[config.mk]
export PLATFORM = ihp-sg13g2
export DESIGN_NAME = dcf_frame_sequencer
export DESIGN_NICKNAME = d
export VERILOG_FILES = /design/src/rtl/dcf_frame_sequencer.sv
export SDC_FILE = /design/constraint.sdc
export NUM_CORES = 1
export LEC_CHECK = 0
export BUFFER_PORTS_ARGS = -buffer_cell sg13g2_buf_2
export CAP_MARGIN = 20
export CORE_ASPECT_RATIO = 1.5
export CORE_UTILIZATION = 50
export DETAILED_ROUTE_END_ITERATION = 12
export PLACE_DENSITY = 0.71
export SYNTH_ARGS = -nofsm -noshare
export SYNTH_HDL_FRONTEND = slang
export SYNTH_SLANG_ARGS = --single-unit
export TNS_END_PERCENT = 30
[constraint.sdc]
create_clock -name qzt_clk_i -period 4.76 [get_ports qzt_clk_i]
set_input_delay 0.714 -clock qzt_clk_i [delete_from_list [all_inputs] [get_ports qzt_clk_i]]
set_output_delay 0.714 -clock qzt_clk_i [all_outputs]
set_load 0.01 [all_outputs]
[src/rtl/dcf_frame_sequencer.sv]
// DCF77 frame sequencer: classifies pulse widths on the 1 kHz tick, locks on the minute gap,
// assembles the 59-bit frame and commits it only when count, markers and parity all check.
module dcf_frame_sequencer #(
    parameter int unsigned MIN_0   = 40,
    parameter int unsigned MAX_0   = 149,
    parameter int unsigned MAX_1   = 260,
    parameter int unsigned GAP_MIN = 1500,
    parameter int unsigned CNT_W   = 12
) (
    input  logic        qzt_clk_i,
    input  logic        reset_i,
    input  logic        tick_1khz_i,
    input  logic        sgn_in_i,
    input  logic        enable_sincro_i,
    output logic [58:0] frame_out_o,
    output logic        frame_valid_o,
    output logic        sincro_o,
    output logic [5:0]  bit_index_o,
    output logic [2:0]  last_err_o
);

    typedef enum logic [2:0] {StIdle, StHunt, StArmed, StReceive, StCheck} state_e;

    localparam logic [2:0] ErrNone   = 3'd0;
    localparam logic [2:0] ErrWidth  = 3'd1;
    localparam logic [2:0] ErrCount  = 3'd2;
    localparam logic [2:0] ErrParity = 3'd3;
    localparam logic [2:0] ErrMarker = 3'd4;

    localparam logic [CNT_W-1:0] CntMax  = '1;
    localparam logic [CNT_W-1:0] Min0    = CNT_W'(MIN_0);
    localparam logic [CNT_W-1:0] Max0    = CNT_W'(MAX_0);
    localparam logic [CNT_W-1:0] Max1    = CNT_W'(MAX_1);
    localparam logic [CNT_W-1:0] GapLast = CNT_W'(GAP_MIN - 1);
    localparam logic [5:0]       LastBit = 6'd59;

    logic             sync1_q, sync2_q, samp_q;
    logic [CNT_W-1:0] hi_cnt_q, hi_cnt_d, lo_cnt_q, lo_cnt_d;
    state_e           state_q, state_d;
    logic [58:0]      shift_q, shift_d, frame_q, frame_d;
    logic [5:0]       idx_q, idx_d;
    logic             sincro_q, sincro_d, fv_q, fv_d;
    logic [2:0]       err_q, err_d;

    logic rise, fall, gap_hit, width_bad, bit_val, marker_ok, parity_ok;

    // Edges compare the fresh synchronized sample against the previous tick's sample.
    assign rise    = tick_1khz_i & sync2_q & ~samp_q;
    assign fall    = tick_1khz_i & ~sync2_q & samp_q;
    assign gap_hit = tick_1khz_i & ~sync2_q & (lo_cnt_q == GapLast);

    assign width_bad = (hi_cnt_q < Min0) || (hi_cnt_q > Max1);
    assign bit_val   = hi_cnt_q > Max0;
    assign marker_ok = ~shift_q[0] & shift_q[20];
    assign parity_ok = ~(^shift_q[28:21]) & ~(^shift_q[35:29]) & ~(^shift_q[58:36]);

    always_comb begin
        hi_cnt_d = hi_cnt_q;
        lo_cnt_d = lo_cnt_q;
        if (tick_1khz_i) begin
            if (sync2_q) begin
                if (hi_cnt_q != CntMax) hi_cnt_d = hi_cnt_q + 1'b1;
                if (rise) lo_cnt_d = '0;
            end else begin
                if (lo_cnt_q != CntMax) lo_cnt_d = lo_cnt_q + 1'b1;
                if (fall) hi_cnt_d = '0;
            end
        end
    end

    always_comb begin
        state_d  = state_q;
        shift_d  = shift_q;
        idx_d    = idx_q;
        sincro_d = sincro_q;
        frame_d  = frame_q;
        fv_d     = 1'b0;
        err_d    = err_q;
        if (!enable_sincro_i) begin
            state_d  = StIdle;
            sincro_d = 1'b0;
        end else begin
            unique case (state_q)
                StIdle: state_d = StHunt;
                StHunt: begin
                    sincro_d = 1'b0;
                    if (gap_hit) state_d = StArmed;
                end
                StArmed: begin
                    if (rise) begin
                        state_d  = StReceive;
                        idx_d    = '0;
                        shift_d  = '0;
                        sincro_d = 1'b1;
                    end
                end
                StReceive: begin
                    if (fall) begin
                        if (width_bad) begin
                            err_d    = ErrWidth;
                            state_d  = StHunt;
                            sincro_d = 1'b0;
                        end else if (idx_q < LastBit) begin
                            shift_d[idx_q] = bit_val;
                            idx_d          = idx_q + 1'b1;
                        end
                    end else if (rise && idx_q == LastBit) begin
                        err_d   = ErrCount;
                        state_d = StArmed;
                    end else if (gap_hit) begin
                        state_d = StCheck;
                    end
                end
                StCheck: begin
                    // The gap is trusted on any frame error, so lock is kept.
                    state_d = StArmed;
                    if (idx_q != LastBit) begin
                        err_d = ErrCount;
                    end else if (!marker_ok) begin
                        err_d = ErrMarker;
                    end else if (!parity_ok) begin
                        err_d = ErrParity;
                    end else begin
                        frame_d = shift_q;
                        fv_d    = 1'b1;
                        err_d   = ErrNone;
                    end
                end
                default: state_d = StIdle;
            endcase
        end
    end

    always_ff @(posedge qzt_clk_i or posedge reset_i) begin
        if (reset_i) begin
            sync1_q  <= 1'b0;
            sync2_q  <= 1'b0;
            samp_q   <= 1'b0;
            hi_cnt_q <= '0;
            lo_cnt_q <= '0;
            state_q  <= StIdle;
            shift_q  <= '0;
            idx_q    <= '0;
            sincro_q <= 1'b0;
            frame_q  <= '0;
            fv_q     <= 1'b0;
            err_q    <= ErrNone;
        end else begin
            sync1_q  <= sgn_in_i;
            sync2_q  <= sync1_q;
            if (tick_1khz_i) samp_q <= sync2_q;
            hi_cnt_q <= hi_cnt_d;
            lo_cnt_q <= lo_cnt_d;
            state_q  <= state_d;
            shift_q  <= shift_d;
            idx_q    <= idx_d;
            sincro_q <= sincro_d;
            frame_q  <= frame_d;
            fv_q     <= fv_d;
            err_q    <= err_d;
        end
    end

    assign frame_out_o   = frame_q;
    assign frame_valid_o = fv_q;
    assign sincro_o      = sincro_q;
    assign bit_index_o   = idx_q;
    assign last_err_o    = err_q;

endmodule

==> impl_results.md, run 1 <==
* GP Congestion at 0.497
* Unique masters post-synth at 37
* TritonCTS clock tree: done
* Synthesized instance count at 767
* Post-CTS setup buffer count at 0
* Largest net degree at the start of global routing at 17
* Part of the power in the clock network at 0.422
* Share of cells above drive strength 1 at 0.156
* Crit end category: flip-flop
* Flop pwr share at 0.552
* Cts bufs inserted at between 40 and 50
* Critical Path Start Type: flip-flop
* Sequential area share after synthesis at 0.534
* Pwr Density at approximately 210 mW/mm^2
* CP Buf/Inv Count at 4
* DRT antenna net count at 0
* Layout Nets at 911
* Post-layout minimum cycle time at 2.62 ns
* Diode count at 0
* Well Taps at 0
* Mapped cell area at 0.0146 sq mm
* CTS max path bufs at 3
* Vias at 6012
* Max Cap Violations at 0
* Via/cell ratio at 6.64
* Max Slew Vio Count at 0
* Antenna violations before repair at 0
* Area grow syn2layout at 11.4%
* Slowest cell on the critical path: nor2b_1
* Dpl ws at approximately 2 ns
* Crit Path Class: reg2reg
* Max-fanout violation count at 1
* # H-tree levels at 5
* Logic pwr share at 0.026
* Delay-heaviest family, CP: buffers and inverters
* Skew-Pair Late Insertion Delay at 0.37 ns
* Crit path largest cell delay at 0.31 ns
* Remaining DRCs at 0
* NetSw at between 0.0005 and 0.0006 W
* Fmax at 382 MHz
* Most frequent cells in the layout: 159 x dfrbpq_1, 155 x o21ai_1, 79 x a21oi_1
* Starting density of the core at 0.515
* Die height at 244 microns
* Number of I/O port buffers at 74
* WP data required at 5.01 ns
* Vias in the first global route at 5912
* Final setup vio count at 0
* CTS root buffer: buf_8
* Final Skew at roughly 0.0085 ns
* Final WS setup at 2.14 ns
* Fillers at 1451
* Hold crit path type: reg2reg
* # hold bufs at CTS at 0
* CP Max Fanout at 8
* Unrepaired setup endpoints after global routing: no
* Hpwl dp at 18900 microns
* Most used cell along the critical path: buf_1
* Most common cell after layout, fill and taps aside: dfrbpq_1
* Switching share of power at 0.151
* Final Hold Fails at 0
* YS warnings at 1
* Setup_tns at 0 ns
* Clock sink total at ~160
* Failing checks: max-fanout violations
* Reg area at just under 0.008 sq mm
* Max VDD drop at 2060 uV
* 1st-iter DRT viols at 377
* Outcome: finished with violations
* CP Cell Sequence: xor2_1 > xnor2_1 > xnor2_1 > nand3b_1 > mux2_1 > nor2b_1 > buf_1 > buf_1 > buf_1 > buf_1 > mux2_1
* Avg Cell Area, Syn at 19.0 sq um
* Clock Pin Slew Worst Setup and Hold Paths at roughly 0.020 ns
* Static Leakage at 867 nW
* Total Routed Length at 25900 microns
* Chip width at 174 microns
* Worst Tran Pin Value at roughly 0.74 ns
* Main synth FF type: dfrbpq_1
* Pre-antenna DRT Iters at 5
* Slew headroom at 0.706
* Final Util at 0.573
* Area of the core at 0.0283 sq mm
* Synth Net Count at around 770
* Gr ovfl total at 0
* Die area at 0.0426 sq mm
* P_int at 0.00288 W
* #FFs+latches synth at 159
* Arrival time worst endpoint at 2.86 ns
* WL/cell at 28.6 microns
* Gr usage total at 0.0836
* I/O pin total at 75
* Row Count at between 50 and 60
* Post-CTS resize count at 0
* Period utilization at 0.550
* Multi-input combinational cell area at 0.00557 sq mm
* Global-route wire length before repair at 40500 microns
[routing by layer]
| layer | vias up | track usage | routed length (microns) |
|---|---|---|---|
| Metal5 | - | 0 | 11 |
| Metal4 | 3 | 0.000648 | 1030 |
| Metal3 | 150 | 0.114 | 10100 |
| Metal2 | 2760 | 0.235 | 14700 |
| Metal1 | 3099 | - | - |
[cells by family after synthesis]
kind of cell,share of synthesized area
flops,0.534
xor+xnor,0.0359
simple gates,0.105
compound gates,0.164
mux,0.0772
buf+inv,0.0830
[area by class of cell]
class | count | area share
timing repair buffer | 152 | 0.0762
sequential | 159 | 0.480
multi-input combinational | 521 | 0.343
inverter | 23 | 0.00771
clock buffer | 49 | 0.0926
clock inverter | 1 | 0.000335
[cells in the mapped netlist, drive strengths merged, types with 11 or more instances]
master / number / area [sq um]
nand2: 42 / 334
nor3: 26 / 265
a21oi: 80 / 731
xnor2: 32 / 464
nand2b: 11 / 99.8
nor2b: 12 / 109
and2: 11 / 102
o21ai: 155 / 1410
inv: 23 / 125
mux2: 62 / 1120
buf: 64 / 1090
dfrbpq: 159 / 7790
nor2: 24 / 178
nand3: 17 / 154
[power groups by stage]
stage               combinational, W  sequential [W]  clock, W
floorplan                   0.000111         0.00188         0
global placement           0.0000854         0.00188         0
detailed placement         0.0000873         0.00188         0
CTS                        0.0000877         0.00187   0.00145
global route               0.0000985         0.00187   0.00151
finish                     0.0000872         0.00187   0.00143
[flip-flops by register name, indices dropped and copies added (netlist names)]
signal         cells
samp_q             1
sincro_o           1
hi_cnt_q          12
sync1_q            1
bit_index_o        6
last_err_o         3
shift_q           59
state_q            3
frame_out_o       59
lo_cnt_q          12
frame_valid_o      1
sync2_q            1
[worst paths after layout]
check                       startpoint         endpoint  slack, ns  cells past startpoint
setup / recovery           shift_q[30]  frame_out_o[49]       2.14                     11
hold / removal                 sync1_q          sync2_q       0.19                      0
setup reg to reg           shift_q[30]  frame_out_o[49]       2.14                     11
hold reg to reg                sync1_q          sync2_q       0.19                      0
max in group asynchronous      reset_i  frame_out_o[34]       2.87                      7
min in group asynchronous      reset_i    frame_valid_o       0.63                      2
[through the flow]
| stage | power [W] | cell area (sq um) | cells | hold WS, ns |
|---|---|---|---|---|
| after global routing | 0.00348 | 16200 | 905 | 0.205 |
| final | 0.00339 | 16200 | 905 | 0.193 |
| after detailed placement | 0.00197 | 14700 | 855 | 0.187 |
| after global placement | 0.00197 | 14700 | 855 | 0.186 |
| after floorplan | 0.00199 | 14600 | 767 | 0.184 |
| after CTS | 0.00340 | 16200 | 905 | 0.195 |
Note: power is estimated with default switching activity, not from simulation.
==> run 2, diff against run 1 <==
- ABC_AREA: not set -> 1
- PLACE_DENSITY: 0.71 -> 0.7
- clock period: 4.76 -> 2.5 ns (I/O delays scaled with it)
==> impl_results.md, run 2 <==
* Logic pwr share at 0.077 (+0.051)
* Most common cell after layout, fill and taps aside: nand2_1
* Min-delay src: sgn_in_i
* Largest family of logic cells by synthesized area: simple AND/OR/NAND/NOR gates
* Number of I/O port buffers at 74 (unchanged)
* Max VDD drop at 6080 uV (+190%)
* Starting density of the core at 0.507 (-0.00794)
* Vias in the first global route at 7208 (+22%)
* Simple-Gate Fraction of Synth Area at 0.341 (+0.236)
* Well Taps at 0 (unchanged)
* GP Congestion at 0.494 (-0.60%)
* Hpwl dp at 21800 microns (+15%)
* Metal4 wire len at 1050 microns (+1.7%)
* YS warnings at 1 (unchanged)
* P_int at 0.00561 W (+95%)
* Placed Cells at 1186 (+39%)
* Most frequent cells in the layout: 299 x nand2_1, 159 x dfrbpq_1, 102 x buf_1
* Vias at 7445 (+24%)
* Failing checks: max-fanout violations
* Clock sink total at 159 (unchanged)
* Synth Net Count at 1078 (+40%)
* Final Hold Fails at 0 (unchanged)
* Area grow syn2layout at 14.0%
* Max Used Layer: Metal5
* 1st-iter DRT viols at 519 (+38%)
* Final Skew at 0.00552 ns (-0.00299 ns)
* Area after DPL at 0.0165 sq mm (+12%)
* # hold bufs at CTS at 0 (unchanged)
* Via/cell ratio at 6.02 (-9.3%)
* Top cells by count, synth: 299 x nand2_1, 159 x dfrbpq_1, 100 x nand3_1, 89 x nor2_1, 76 x o21ai_1
* Post-CTS setup buffer count at 0 (unchanged)
* Hold depth at 1 (+1)
* Outcome: finished with violations
* Pwr Density at 384 mW/mm^2 (+84%)
* Post-route cell area at 0.0180 sq mm (+11%)
* Avg Cell Area, Syn at 14.7 sq um (-23%)
* Fmax at 519 MHz (+36%)
* Global-route wire length before repair at 46100 microns (+14%)
* CP Max Fanout at 8 (unchanged)
* Antenna violations before repair at 0 (unchanged)
* Setup_tns at 0 ns (unchanged)
* CTS max path bufs at 3 (unchanged)
* WL/cell at 23.4 microns (-18%)
* Reg2Reg Setup Slack at 0.57 ns (-1.57 ns)
* Final setup vio count at 0 (unchanged)
* Crit end category: flip-flop
* Unrepaired setup endpoints after global routing: no
* Layout Nets at 1242 (+36%)
* Chip width at 180 microns (+3.2%)
* Die area at 0.0455 sq mm (+6.8%)
* Post-layout minimum cycle time at 1.93 ns (-0.690 ns)
* WHS Endpoint: sync1_q
* Synth area leader: dfrbpq_1
* Clock Pin Slew Worst Setup and Hold Paths at 0.03 ns (about the same)
* WL Metal2 at 16100 microns (+9.6%)
* Reg2Reg Depth at 11 (unchanged)
* Skew-Pair Late Insertion Delay at 0.37 ns (about the same)
* Unique masters post-synth at 32 (-14%)
* Mux contribution to synthesized area at 0 (-0.0772)
* Gr ovfl total at 0 (unchanged)
* # H-tree levels at 5 (unchanged)
* Worst Tran Pin Value at 0.343 ns (-0.395 ns)
* Max Cap Violations at 0 (unchanged)
* Share of cells above drive strength 1 at 0.146 (-0.00936)
* Critical Path Start Type: flip-flop
* #FFs+latches synth at 159 (unchanged)
* Largest net degree at the start of global routing at 17 (unchanged)
* Slew headroom at 0.863 (+0.157)
* Dominant cells by area after synthesis: dfrbpq_1 49%, nand2_1 14%, nand3_1 5.8%
* Synthesized instance count at 1073 (+40%)
* Arrival time worst endpoint at 2.18 ns (-0.68 ns)
* Final WS setup at 0.573 ns (-1.57 ns)
* Mapped cell area at 0.0158 sq mm (+8.2%)
* Final Util at 0.578 (+0.00441)
* Switching share of power at 0.188 (+0.0367)
* NetSw at 0.00130 W (+150%)
* CTS root buffer: buf_8
* DRT antenna net count at 0 (unchanged)
* TritonCTS clock tree: done
* Period utilization at 0.771 (+0.221)
* Pre-antenna DRT Iters at 5 (unchanged)
* Part of the power in the clock network at 0.397 (-0.025)
* DR WL Metal3 at 11700 microns (+16%)
* I/O pin total at 75 (unchanged)
* Crit Path Class: reg2reg
* Total Routed Length at 28900 microns (+12%)
* Most common cell in the synthesized netlist: nand2_1
* FF-to-FF End: shift_q[41]
* Top cell type's share of synthesized area at 0.494 (-0.0407)
* Main synth FF type: dfrbpq_1
* Hold crit path type: in2reg
* Post-synthesis xor/xnor area fraction at 0.0359 (about the same)
* Diode count at 0 (unchanged)
* Max Slew Vio Count at 0 (unchanged)
* Die height at 253 microns (+3.5%)
* Critical R2R Launch: state_q[1]
* Sequential area share after synthesis at 0.494 (-0.0407)
* Finished Layout Cells at 1236 (+37%)
* Static Leakage at 916 nW (+5.6%)
* Gr usage total at 0.0853 (+0.00173)
* Max-fanout violation count at 1 (unchanged)
* Area of the core at 0.0311 sq mm (+9.9%)
* Dpl ws at 0.401 ns (-1.64 ns)
* Post-CTS resize count at 0 (unchanged)
* Flop pwr share at 0.526 (-0.026)
* Cts bufs inserted at 49 (unchanged)
* Remaining DRCs at 0 (unchanged)
* Row Count at 57 (+5.6%)
* Post-synthesis compound-gate area fraction at 0.0572 (-0.107)
* WP data required at 2.75 ns (-2.26 ns)
[run 2: changes by cell type in the layout (fill, tap and decap cells not counted), sizes merged, moves of 6 or more]
cell,before,now
mux2,62,0
a22oi,9,1
o21ai,155,76
a21oi,80,13
nor3,26,37
and2,11,5
nand4,6,59
nor2,24,95
nor2b,12,6
nand2,42,330
inv,24,66
nand3,17,100
buf,201,230
[run 2: cell families (layout without fill, tap and decap cells)]
group / after synthesis / in the layout
compound gates: 96 / 96
xor+xnor: 39 / 39
buf+inv: 133 / 296
flops: 159 / 159
simple gates: 646 / 646
[run 2: how the worst max path moves through the flow]
stage	start	to	slack (ns)
after global routing	bit_index_o[3]	frame_out_o[55]	0.36
after floorplan	reset_i	bit_index_o[0]	0.54
after CTS	bit_index_o[3]	frame_out_o[54]	0.58
final	state_q[1]	shift_q[41]	0.57
after detailed placement	tick_1khz_i	shift_q[6]	0.40
after global placement	tick_1khz_i	shift_q[9]	0.52
[run 2: cell type report]
class,instances,area [sq um]
fill,1718,13100
timing repair buffer,181,1460
clock inverter,1,5.44
sequential,159,7790
multi-input combinational,781,6850
clock buffer,49,1500
inverter,65,372
[run 2: worst max-delay path: stages (launching register included)]
cell      delay (ns)
dfrbpq_1        0.22
inv_1           0.06
nor2_1          0.15
nand2_1         0.16
buf_1           0.18
inv_1           0.17
nand2_1         0.19
inv_2           0.10
buf_1           0.20
buf_1           0.21
nand3_1         0.11
nand2_1         0.05
[run 2: routing by layer]
layer	up-vias	global-route usage
Metal1	3996	-
Metal2	3254	0.229
Metal3	191	0.123
Metal4	4	0.00127
Metal5	-	0
[run 2: power groups by stage]
stage / Sequential (W) / Clock, W / Combinational (W)
after global placement: 0.00366 / 0 / 0.000526
after detailed placement: 0.00366 / 0 / 0.000534
after CTS: 0.00363 / 0.00277 / 0.000536
after global routing: 0.00364 / 0.00288 / 0.000602
after floorplan: 0.00364 / 0 / 0.000380
final: 0.00363 / 0.00274 / 0.000534
[run 2: stage by stage]
step | total power (W) | hold WS [ns]
2_1_floorplan | 0.00402 | 0.184
3_5_place_dp | 0.00419 | 0.194
6_report | 0.00690 | 0.0994
4_1_cts | 0.00694 | 0.0823
5_1_grt | 0.00712 | 0.0701
3_3_place_gp | 0.00418 | 0.188
==> run 3, diff against run 2 <==
- ABC_AREA: 1 -> 0
- PLACE_DENSITY: 0.7 -> 0.71
- clock period: 2.5 -> 1.99 ns (I/O delays scaled with it)
==> impl_results.md, run 3 (synthesized netlist as in run 1, its figures left out) <==
* Clock Pin Slew Worst Setup and Hold Paths at 0.03 ns (about the same)
* Number of I/O port buffers at 74 (unchanged)
* Period utilization at 0.931 (+0.160)
* Max Cap Violations at 0 (unchanged)
* Layout Nets at 936 (-25%)
* Outcome: finished with violations
* Hold crit path type: in2reg
* Gr ovfl total at 0 (unchanged)
* Logic pwr share at 0.027 (-0.050)
* Delay-heaviest family, CP: simple AND/OR/NAND/NOR gates
* Most frequent cells in the layout: 159 x dfrbpq_1, 155 x o21ai_1, 88 x buf_1
* Switching share of power at 0.151 (-0.0368)
* Unrepaired setup endpoints after global routing: no
* Fmax at 540 MHz (+4.1%)
* Flop pwr share at 0.551 (+0.025)
* Clock sink total at 159 (unchanged)
* Die height at 244 microns (-3.3%)
* Via/cell ratio at 6.52 (+8.3%)
* Static Leakage at 847 nW (-7.5%)
* Final Hold Fails at 0 (unchanged)
* CP Max Fanout at 8 (unchanged)
* Total Power at 0.00811 W (+18%)
* Max-fanout violation count at 1 (unchanged)
* Cts bufs inserted at 49 (unchanged)
* 1st-iter DRT viols at 408 (-21%)
* Total Routed Length at 26600 microns (-8.0%)
* Final setup vio count at 0 (unchanged)
* Pwr Density at 492 mW/mm^2 (+28%)
* CTS root buffer: buf_8
* Remaining DRCs at 0 (unchanged)
* Max Slew Vio Count at 0 (unchanged)
* Diode count at 0 (unchanged)
* Vias in the first global route at 5998 (-17%)
* Gr usage total at 0.0854 (+0.0000892)
* Worst Tran Pin Value at 0.504 ns (+0.161 ns)
* Post-layout minimum cycle time at 1.85 ns (-0.0753 ns)
* Critical Path Start Type: flip-flop
* Crit path largest cell delay at 0.28 ns (+0.06 ns)
* Arrival time worst endpoint at 2.08 ns (-0.10 ns)
* Global-route wire length before repair at 41400 microns (-10%)
* Most common cell after layout, fill and taps aside: dfrbpq_1
* Multi-input combinational cell area at 0.00558 sq mm (-19%)
* Vias at 6065 (-19%)
* DRT antenna net count at 0 (unchanged)
* GP Congestion at 0.493 (-0.32%)
* Pre-antenna DRT Iters at 4 (-1)
* Slowest cell on the critical path: a221oi_1
* Reg area at 0.00779 sq mm (unchanged)
* Area of the core at 0.0283 sq mm (-9.0%)
* Part of the power in the clock network at 0.422 (+0.025)
* Most used cell along the critical path: buf_2
* Failing checks: max-fanout violations
* Max VDD drop at 3770 uV (-38%)
* WL/cell at 28.6 microns (+22%)
* NetSw at 0.00123 W (-5.5%)
* Share of cells above drive strength 1 at 0.169 (+0.0224)
* Reg2Reg Setup Slack at 0.14 ns (-0.43 ns)
* CTS max path bufs at 3 (unchanged)
* WP data required at 2.21 ns (-0.54 ns)
* CP Buf/Inv Count at 2 (-4)
* Crit end category: flip-flop
* I/O pin total at 75 (unchanged)
* CP Cell Sequence: nor4_2 > nand3b_1 > a221oi_1 > nand4_1 > buf_2 > a21oi_2 > buf_2 > nand2_2 > o21ai_1
* Final Skew at 0.00619 ns (+0.000671 ns)
* Slew headroom at 0.799 (-0.0643)
* Area grow syn2layout at 13.2%
* Crit Path Class: reg2reg
* Antenna violations before repair at 0 (unchanged)
* Die area at 0.0426 sq mm (-6.4%)
* Largest net degree at the start of global routing at 17 (unchanged)
* Fillers at 1479 (-14%)
* Skew-Pair Late Insertion Delay at 0.37 ns (about the same)
* Hpwl dp at 19600 microns (-9.8%)
* Setup_tns at 0 ns (unchanged)
* Row Count at 54 (-5.3%)
* P_int at 0.00689 W (+23%)
* Chip width at 174 microns (-3.1%)
* Well Taps at 0 (unchanged)
* TritonCTS clock tree: done
* Starting density of the core at 0.515 (+0.00794)
* # H-tree levels at 5 (unchanged)
[run 3: layout make-up]
type | count | share of cell area
flip-flops and latches | 159 | 0.472
multi-input cells | 521 | 0.338
clock buffers | 49 | 0.0912
repair buffers | 177 | 0.0908
inverters | 23 | 0.00770
clock inverters | 1 | 0.000330
[run 3: repair_timing]
| item | 4_1_cts | 5_1_grt |
|---|---|---|
| setup buffers | 0 | 1 |
| endpoints found under the hold margin | 1 | 0 |
| endpoints found under the setup margin | 0 | 55 |
| resized for setup | 0 | 4 |
| hold buffers | 1 | 0 |
[run 3: power groups by stage]
stage,clock network (W),registers [W],logic [W]
6_report,0.00342,0.00447,0.000220
5_1_grt,0.00360,0.00447,0.000250
4_1_cts,0.00346,0.00447,0.000221
3_5_place_dp,0,0.00450,0.000218
3_3_place_gp,0,0.00450,0.000215
2_1_floorplan,0,0.00449,0.000265
[run 3: layer usage]
metal   vias to the layer above  global-route usage  routed length [microns]
Metal1                     3159                   -                        -
Metal2                     2758               0.235                    14800
Metal3                      148               0.118                    10700
Metal4                        0             0.00389                     1180
Metal5                        -                   0                        0
[run 3: path summary, 6_finish.rpt]
kind,cells after the start,end,startpoint
worst max register to register,9,shift_q[38],hi_cnt_q[3]
max in group asynchronous,5,frame_out_o[52],reset_i
worst min-delay path,2,samp_q,tick_1khz_i
worst max-delay path,9,shift_q[38],hi_cnt_q[3]
min in group asynchronous,2,state_q[2],reset_i
worst min register to register,0,sync2_q,sync1_q
[run 3: stage by stage]
step	utilization	hold slack (ns)	setup WS, ns	cell area (sq um)	cells
finish	0.583	0.174	0.138	16500	930
global route	0.583	0.164	0.00694	16500	930
CTS	0.582	0.168	0.0940	16500	929
detailed placement	0.528	0.187	0.0962	15000	878
global placement	0.528	0.187	0.107	15000	878
floorplan	-	0.184	0.104	14600	767
